==> src/rtl/onn_alu_capture_bridge.sv <==
// Capture stage behind the ALU ONN/electronic boundary: request, settle,
// sample until stable, then offer the word on a valid/ready handshake.
module onn_alu_capture_bridge #(
  parameter int WIDTH       = 29,
  parameter int SETTLE      = 4,
  parameter int CHECKS      = 2,
  parameter int MAX_SAMPLES = 8,
  parameter int TIMEOUT     = 64
) (
  input  logic             clk,
  input  logic             rst,
  input  logic             cap_req,
  output logic             cap_busy,
  output logic             onn_req,
  input  logic             onn_ack,
  input  logic [WIDTH-1:0] onn_data,
  output logic             out_valid,
  input  logic             out_ready,
  output logic [WIDTH-1:0] out_data,
  output logic             out_unstable,
  output logic             err_timeout,
  input  logic             err_clr
);

  localparam int TW = $clog2(TIMEOUT + 1);
  localparam int SW = $clog2(SETTLE + 1);
  localparam int NW = $clog2(MAX_SAMPLES + 1);
  localparam int RW = $clog2(CHECKS + 1);

  typedef enum logic [2:0] {
    S_IDLE,
    S_REQ,
    S_SETTLE,
    S_SAMPLE,
    S_OUT
  } state_t;

  state_t           state;
  logic [TW-1:0]    timer;
  logic [SW-1:0]    settle_cnt;
  logic [NW-1:0]    cnt;
  logic [RW-1:0]    run;
  logic [WIDTH-1:0] prev;

  logic [NW-1:0]    cnt_nxt;
  logic [RW-1:0]    run_nxt;

  assign cap_busy = (state != S_IDLE);

  // Run length restarts on the first sample or on any change.
  always_comb begin
    cnt_nxt = cnt + NW'(1);
    run_nxt = RW'(1);
    if (cnt != '0 && onn_data == prev)
      run_nxt = run + RW'(1);
  end

  always_ff @(posedge clk or posedge rst) begin
    if (rst) begin
      state        <= S_IDLE;
      timer        <= '0;
      settle_cnt   <= '0;
      cnt          <= '0;
      run          <= '0;
      prev         <= '0;
      onn_req      <= 1'b0;
      out_valid    <= 1'b0;
      out_data     <= '0;
      out_unstable <= 1'b0;
      err_timeout  <= 1'b0;
    end else begin
      // Clear first so a timeout in the same cycle overrides it.
      if (err_clr)
        err_timeout <= 1'b0;
      unique case (state)
        S_IDLE: begin
          if (cap_req) begin
            state   <= S_REQ;
            onn_req <= 1'b1;
            timer   <= '0;
          end
        end
        S_REQ: begin
          if (onn_ack) begin
            state      <= S_SETTLE;
            onn_req    <= 1'b0;
            settle_cnt <= '0;
          end else if (timer == TW'(TIMEOUT - 1)) begin
            state       <= S_IDLE;
            onn_req     <= 1'b0;
            err_timeout <= 1'b1;
          end else begin
            timer <= timer + TW'(1);
          end
        end
        S_SETTLE: begin
          if (settle_cnt == SW'(SETTLE - 1)) begin
            state <= S_SAMPLE;
            cnt   <= '0;
            run   <= '0;
          end else begin
            settle_cnt <= settle_cnt + SW'(1);
          end
        end
        S_SAMPLE: begin
          prev <= onn_data;
          cnt  <= cnt_nxt;
          run  <= run_nxt;
          if (run_nxt == RW'(CHECKS)) begin
            state        <= S_OUT;
            out_valid    <= 1'b1;
            out_data     <= onn_data;
            out_unstable <= 1'b0;
          end else if (cnt_nxt == NW'(MAX_SAMPLES)) begin
            state        <= S_OUT;
            out_valid    <= 1'b1;
            out_data     <= onn_data;
            out_unstable <= 1'b1;
          end
        end
        S_OUT: begin
          if (out_ready) begin
            state        <= S_IDLE;
            out_valid    <= 1'b0;
            out_unstable <= 1'b0;
          end
        end
        default: state <= S_IDLE;
      endcase
    end
  end

endmodule

==> config.mk <==
export PLATFORM = asap7
export DESIGN_NAME = onn_alu_capture_bridge
export DESIGN_NICKNAME = d
export VERILOG_FILES = /design/src/rtl/onn_alu_capture_bridge.sv
export SDC_FILE = /design/constraint.sdc
export NUM_CORES = 1
export LEC_CHECK = 0
export BUFFER_PORTS_ARGS = -buffer_cell BUFx4_ASAP7_75t_R
export CAP_MARGIN = 15
export CORE_MARGIN = 1.5
export CORE_UTILIZATION = 41
export CORNER = BC
export CTS_BUF_LIST = BUFx8_ASAP7_75t_R BUFx16f_ASAP7_75t_R
export DETAILED_ROUTE_END_ITERATION = 10
export HOLD_SLACK_MARGIN = 2.0
export SLEW_MARGIN = 25
export SYNTH_ARGS = -nofsm -noshare
export SYNTH_HDL_FRONTEND = slang
export SYNTH_SLANG_ARGS = --single-unit
==> constraint.sdc <==
# times in ps, capacitances in fF
create_clock -name clk -period 570 [get_ports clk]
set_input_delay 28.5 -clock clk [delete_from_list [all_inputs] [get_ports clk]]
set_output_delay 28.5 -clock clk [all_outputs]
set_load 3 [all_outputs]
==> results of run 1 <==
## power breakdown
group	internal, mW	switching (mW)
combinational	0.275	0.234
clock	0.0779	0.0844
sequential	0.338	0.0886
total	0.691	0.407
## layout by cell type (no fill, tap or decap), types with 2 or more instances in the layout
cell         netlist  routed
INVx1             82      81
NOR2x1             7       7
AO21x1            15      15
BUFx4              0      68
AND4x1             4       4
OA21x2            40      40
XNOR2x2           16      16
OAI21x1            7       7
XNOR2x1           11      11
OR4x1             13      13
TIEHIx1            1      81
NAND2x1           40      40
XOR2x2             2       2
AND2x2             3       3
AOI21x1           31      31
OR3x1              8       7
OR2x2              4       4
BUFx8              0       9
DFFASRHQNx1       81      81
OAI22x1            2       2
OA211x2           30      30
OR5x1              5       5
INVx4              0       3
BUFx16f            0       3
INVx3              0       2
AND3x1             6       6
INVx2              1       3
## metal layers
layer,share of wire,vias to the layer above
M7,0,-
M6,0,0
M5,0.042,0
M4,0.067,53
M3,0.48,220
M2,0.41,2479
M1,-,1624
## through the flow
step / utilization / instance area (um2) / power (mW)
2_1_floorplan: - / 67.6 / 0.830
3_3_place_gp: 0.496 / 75.2 / 0.927
3_5_place_dp: 0.501 / 75.9 / 0.932
4_1_cts: 0.515 / 78.1 / 1.09
5_1_grt: 0.519 / 78.7 / 1.14
6_report: 0.519 / 78.7 / 1.10
## path summary, 6_finish.rpt
path	from	endpoint	slack [ps]	cells after the start
worst max-delay path	cnt[0]$_DFFE_PP0P_	state[2]$_DFFE_PP0P_	240	8
worst min-delay path	err_clr	err_timeout$_DFF_PP0_	7	3
worst max register to register	cnt[0]$_DFFE_PP0P_	state[2]$_DFFE_PP0P_	240	8
worst min register to register	out_valid$_DFFE_PP0P_	out_valid$_DFFE_PP0P_	39	1
max in group asynchronous	rst	prev[7]$_DFFE_PP0P_	496	3
min in group asynchronous	rst	out_data[20]$_DFFE_PP0P_	12	2
## flip-flops by register name, summed over array words and instances, names as in the netlist
signal        cells
out_data         29
prev             29
timer             7
cnt               4
settle_cnt        3
state             3
run               2
err_timeout       1
onn_req           1
out_unstable      1
out_valid         1
## layout make-up
cell class              instances  area [um2]  area share
multi-input cells             250        27.7       0.352
clock buffers                   9        1.57      0.0200
inverters                      83        3.67      0.0467
clock inverters                 7       0.554     0.00704
tie cells                      81        3.54      0.0450
well taps                      90        2.62      0.0333
flip-flops and latches         81        30.7       0.390
repair buffers                 74        8.33       0.106
## repair_timing
| item | 4_1_cts | 5_1_grt |
|---|---|---|
| hold endpoints to repair | 1 | 0 |
| resized for setup | 0 | 0 |
| hold buffers | 1 | 0 |
## worst reg2reg max path, stage by stage, from the launching register on
cell and delay (ps):
DFFASRHQNx1 60, AND4x1 23, OR4x1 23, OR5x1 41
NOR3x2 44, OAI21x1 48, BUFx6f 33, BUFx10 26
NAND2x1 19
## logic make-up after synthesis
group / after synthesis
AOI/OAI and AO/OA: 128
xor gates and xnor gates: 29
buffers and inverters: 106
DFF: 81
other: 1
and+or+nand+nor: 93
==> out/results.tsv, run 1 <==
stage	metric	value	unit
drt	routedLengthm2	523	um
worst_setup_path	crit_type	reg2reg	
finish	areaGrowthSynthToFinish	22.8	%
sta	final.setup.tns	0	ps
cts	clk_latency	42	ps
drt	wl	1280	um
cts	cts_setup_buffers	0	
worst_setup_path	max_stage_delay	60	ps
global_routing	use_m3	0.124	
placement	gp_congestion	0.534	
sta	slew_viol_final	0	
sta	timing.final.crit_share	0.579	
drt	wire_per_inst	1.89	um
placement	dp_hpwl	928	um
yosys	synth_xor_area_frac	0.0751	
drt	drt_iter0_drc	99	
worst_setup_path	path_delay_family	simple AND/OR/NAND/NOR gates	
cts	tritoncts	done	
yosys	async_reset_ff_frac	1.00	
worst_setup_path	start_kind	flip-flop	
worst_setup_path	arrival	357	ps
sta	rsz0062_at_grt	false	
floorplan	coreArea	152	um2
finish	final_cells	675	
yosys	syn_area_per_cell	0.146	um2
sta	worst_slack	240	ps
yosys	synthCells	438	
yosys	synth_comb_area_leader	compound AO/OA/AOI/OAI gates	
yosys	synth.distinct_cells	31	
cts	cts_inserted_buffers	9	
drt	drc	0	
worst_setup_path	cpMaxStageDelayCell	DFFASRHQNx1	
floorplan	design.die.area	240	um2
sta	relSlewSlack	0.509	
global_routing	use_m4	0.0186	
cts	cts_root_buf	BUFx8	
cts	numClockSinks	81	
global_routing	grt_pass1_vias	4036	
yosys	synth-simple-area-share	0.138	
floorplan	start_util	0.423	
status	status	finished, final reports clean	
sta	hold_viol	0	
worst_setup_path	cp_max_fo	32	
power_and_ir_drop	powerDensity	14000	nW/um2
floorplan	rows	45	
power_and_ir_drop	ir_drop	3.28	mV
yosys	ys_seq_area_frac	0.479	
global_routing	grt_overflow	0	
cts	htree_levels	3	
yosys	synth.top_cell.area_share	0.479	
global_routing	busiest_layer	M2	
finish	antennaDiodeCount	0	
drt	m3_wirelength	612	um
yosys	synth_fa_ha_area_frac	0	
sta	hold_ws	6.64	ps
yosys	synth_common_cells	INVx1, DFFASRHQNx1, NAND2x1, OA21x2, AOI21x1	
yosys	ys_seq_elements	81	
yosys	yosysTopAreaCell	DFFASRHQNx1	
placement	port_buffers	68	
finish	drive_above_1_share	0.325	
yosys	yosys_warnings	1	
cts	clock_path_buffers	2	
placement	dp.cells	656	
yosys	yosysMostFrequentCell	INVx1	
finish	final_net_count	615	
floorplan	ios	69	
floorplan	fp.dieH	15.5	um
worst_setup_path	crit_chain	AND4x1, OR4x1, OR5x1, NOR3x2, OAI21x1, BUFx6f, BUFx10, NAND2x1	
yosys	syn_area	64.1	um2
worst_setup_path	worstPathRequired	597	ps
cts	path_clk_slew	14	ps
drt	wl_m4	85	um
drt	firstDrtPassIters	3	
sta	worst_pin_slew	157	ps
floorplan	die_w	15.5	um
finish	nFillCells	791	
yosys	ys.flop_type	DFFASRHQNx1	
worst_hold_path	hold_class	in2reg	
sta	fin_skew	2.95	ps
global_routing	track_usage	0.0661	
sta	setup-violations-final	0	
drt	route.vias.total	4376	
global_routing	grt_max_degree	64	
power_and_ir_drop	leakage	45.3	nW
sta	fmax	3030	MHz
global_routing	grt_pass1_wl	2070	um
global_routing	grtUsagem2	0.155	
sta	post-route-min-period	330	ps
flow_run	drv_cap	0	
worst_setup_path	worstSetupEndpointType	flip-flop	
placement	preCtsSetupSlack	248	ps
yosys	synthTopCellsByArea	DFFASRHQNx1, OA21x2, AOI21x1	
drt	postRouteAntennaNets	0	
worst_setup_path	path_buf_inv	2	
yosys	synth-compound-area-share	0.219	
drt	via_per_inst	6.48	
Note: power is estimated with default switching activity, not from simulation.
==> run 2: changes to the inputs <==
--- a/config.mk
+++ b/config.mk
@@ -5,6 +5,7 @@
 export SDC_FILE = /design/constraint.sdc
 export NUM_CORES = 1
 export LEC_CHECK = 0
+export ABC_AREA = 1
 export BUFFER_PORTS_ARGS = -buffer_cell BUFx4_ASAP7_75t_R
 export CAP_MARGIN = 15
 export CORE_MARGIN = 1.5
==> constraint.sdc (replaced) <==
# times in ps, capacitances in fF
create_clock -name clk -period 300 [get_ports clk]
set_input_delay 15 -clock clk [delete_from_list [all_inputs] [get_ports clk]]
set_output_delay 15 -clock clk [all_outputs]
set_load 3 [all_outputs]
==> run 2 against run 1 <==
Design area grew 3.2%; combinational power grew 120%; die area is essentially flat.
==> out/results.tsv, run 2 <==
stage	metric	value	unit	change
status	status	finished, final reports clean		
finish	final_net_count	668		+8.6%
sta	relSlewSlack	0.476		-0.0338
cts	numClockSinks	81		unchanged
sta	rsz0062_at_grt	false		
sta	worst_slack	63.7	ps	-176 ps
drt	route.vias.total	4219		-3.6%
cts	hold_buffers	32		+31
power_and_ir_drop	leakage	40.8	nW	-10%
sta	timing.final.crit_share	0.788		+0.209
placement	port_buffers	68		unchanged
worst_setup_path	cpMaxStageDelayCell	DFFASRHQNx1		
global_routing	grt_pass1_vias	4132		+2.4%
finish	drive_above_1_share	0.273		-0.0516
yosys	yosysTopAreaCell	DFFASRHQNx1		
cts	clk_latency	41	ps	about the same
worst_setup_path	rr_worst_depth	10		+2
worst_setup_path	worstPathRequired	334	ps	-264 ps
yosys	synth_fa_ha_area_frac	0		unchanged
worst_setup_path	crit_chain	XOR2x2, NAND2x1, NOR2x1, NAND2x1, NOR2x1, NAND3x1, AOI21x1, BUFx3, NAND2x1, OAI21x1		
finish	areaGrowthSynthToFinish	26.5	%	
worst_setup_path	crit_type	reg2reg		
sta	post-route-min-period	236	ps	-93.8 ps
cts	clock_path_buffers	2		unchanged
cts	tritoncts	done		
yosys	synth_comb_area_leader	simple AND/OR/NAND/NOR gates		
power_and_ir_drop	ir_drop	6.01	mV	+83%
drt	wire_per_inst	1.59	um	-16%
sta	fin_skew	2.55	ps	-0.401 ps
worst_hold_path	hold_class	in2reg		
drt	wl	1160	um	-9.6%
worst_setup_path	arrival	270	ps	-87 ps
sta	slew_viol_final	0		unchanged
placement	dp_hpwl	871	um	-6.1%
worst_setup_path	cpMostUsedCell	NAND2x1		
floorplan	coreArea	152	um2	unchanged
placement	preCtsSetupSlack	68.6	ps	-179 ps
worst_setup_path	cp.depth	10		+2
drt	drc	0		unchanged
cts	cts_root_buf	BUFx8		
worst_setup_path	cp_max_fo	29		-9.4%
yosys	synth-simple-area-share	0.224		+0.0862
yosys	yosys_warnings	1		unchanged
global_routing	grt_pass1_wl	1950	um	-5.7%
yosys	synth.top_cell.area_share	0.478		-0.000544
worst_setup_path	worstSetupEndpointType	flip-flop		
drt	drt_iter0_drc	102		+3.0%
yosys	synth_xor_area_frac	0.0700		-0.00508
yosys	ys_seq_area_frac	0.478		-0.000544
yosys	synthCells	451		+3.0%
worst_hold_path	holdPathStages	4		+1
sta	setup-violations-final	0		unchanged
yosys	ys_seq_elements	81		unchanged
sta	hold_viol	0		unchanged
yosys	synth_common_cells	DFFASRHQNx1, NAND2x1, INVx1, NOR2x1, AO21x1		
floorplan	fp.dieH	15.5	um	about the same
yosys	synthTopCellsByArea	DFFASRHQNx1, NAND2x1, NOR2x1		
cts	post_cts_resized	0		unchanged
cts	cts_inserted_buffers	9		unchanged
finish	reg_top3	out_data: 29 flops, prev: 29 flops, timer: 7 flops		
worst_setup_path	path_buf_inv	1		-1
floorplan	design.die.area	241	um2	about the same
yosys	synth-compound-area-share	0.160		-0.0589
placement	gp_congestion	0.555		+3.8%
global_routing	track_usage	0.0613		-0.00480
yosys	ys.flop_type	DFFASRHQNx1		
worst_setup_path	path_delay_family	simple AND/OR/NAND/NOR gates		
flow_run	drv_cap	0		unchanged
power_and_ir_drop	powerDensity	28000	nW/um2	+100%
cts	path_clk_slew	12	ps	about the same
yosys	syn_area	64.2	um2	+0.11%
cts	htree_levels	3		unchanged
yosys	async_reset_ff_frac	1.00		unchanged
yosys	syn_area_per_cell	0.142	um2	-2.8%
floorplan	rows	45		unchanged
sta	fmax	4230	MHz	+40%
finish	antennaDiodeCount	0		unchanged
sta	final.setup.tns	0	ps	unchanged
global_routing	grt_overflow	0		unchanged
yosys	synth.distinct_cells	24		-23%
global_routing	grt_max_degree	65		+1.6%
sta	worst_pin_slew	168	ps	+10.8 ps
floorplan	start_util	0.423		+0.000482
drt	firstDrtPassIters	4		+1
cts	cts_setup_buffers	0		unchanged
worst_setup_path	start_kind	flip-flop		
worst_setup_path	max_stage_delay	47	ps	-13 ps
yosys	yosysMostFrequentCell	DFFASRHQNx1		
drt	postRouteAntennaNets	0		unchanged
finish	final_cell_mix	DFFASRHQNx1, TIEHIx1, NAND2x1		
drt	via_per_inst	5.80		-10%
floorplan	ios	69		unchanged
floorplan	die_w	15.5	um	about the same
-- run 2: changes by cell type in the layout (fill, tap and decap cells not counted), sizes merged, moves of 8 or more --
cell | previous run | this run
XNOR2 | 27 | 4
OAI21 | 7 | 36
AND2 | 3 | 12
OA211 | 30 | 0
NOR2 | 7 | 62
OA21 | 40 | 8
OR3 | 8 | 0
NAND2 | 40 | 71
XOR2 | 2 | 24
AO21 | 15 | 38
OR4 | 13 | 0
INV | 90 | 71
BUF | 83 | 117
AOI21 | 31 | 9
-- run 2: per-stage QoR --
stage                     hold slack [ps]  power [mW]  utilization  instances  instance area [um2]
after floorplan                      17.3        1.69            -        531                 67.7
after global placement               37.1        1.93        0.505        680                 76.5
after detailed placement             37.8        1.94        0.505        680                 76.5
after CTS                            4.05        2.29        0.536        727                 81.2
after global routing                 3.58        2.36        0.536        727                 81.2
final                                5.37        2.27        0.536        727                 81.2
-- run 2: power by group --
| group | switching, mW | total, mW | internal, mW |
|---|---|---|---|
| Combinational | 0.555 | 1.10 | 0.549 |
| Clock | 0.139 | 0.337 | 0.198 |
| Sequential | 0.169 | 0.832 | 0.663 |
-- run 2: cell type report --
class	count	area (um2)
fillers	828	70.3
flip-flops and latches	81	30.7
multi-input cells	287	29.2
repair buffers	104	9.74
tie cells	81	3.54
inverters	69	3.03
well taps	90	2.62
clock buffers	13	2.27
clock inverters	2	0.131
-- run 2: cell families after synthesis --
group | after synthesis
AOI/OAI and AO/OA | 98
xor gates and xnor gates | 28
buffers and inverters | 82
DFF | 81
other | 1
and+or+nand+nor | 161
-- run 2: worst paths after layout --
check,endpoint,slack [ps],from
worst max-delay path,out_data[9]$_DFFE_PP0P_,64,prev[27]$_DFFE_PP0P_
worst min-delay path,err_timeout$_DFF_PP0_,5,err_clr
worst max register to register,out_data[9]$_DFFE_PP0P_,64,prev[27]$_DFFE_PP0P_
worst min register to register,out_data[25]$_DFFE_PP0P_,38,out_data[25]$_DFFE_PP0P_
max in group asynchronous,prev[25]$_DFFE_PP0P_,217,rst
min in group asynchronous,out_data[18]$_DFFE_PP0P_,10,rst
-- run 2: layer usage --
layer,track usage,routed length (um),vias up
M7,0,0,-
M3,0.124,585,141
M4,0.0189,60,52
M5,0.0238,47,0
M2,0.132,462,2349
M6,0,0,0
M1,-,-,1677
-- run 2: worst register-to-register path: cells and delay by family (launching register included) --
kind,cells,stage delay (ps)
compound gates,2,21
xor+xnor,1,23
buf+inv,1,32
flops,1,47
simple gates,6,106
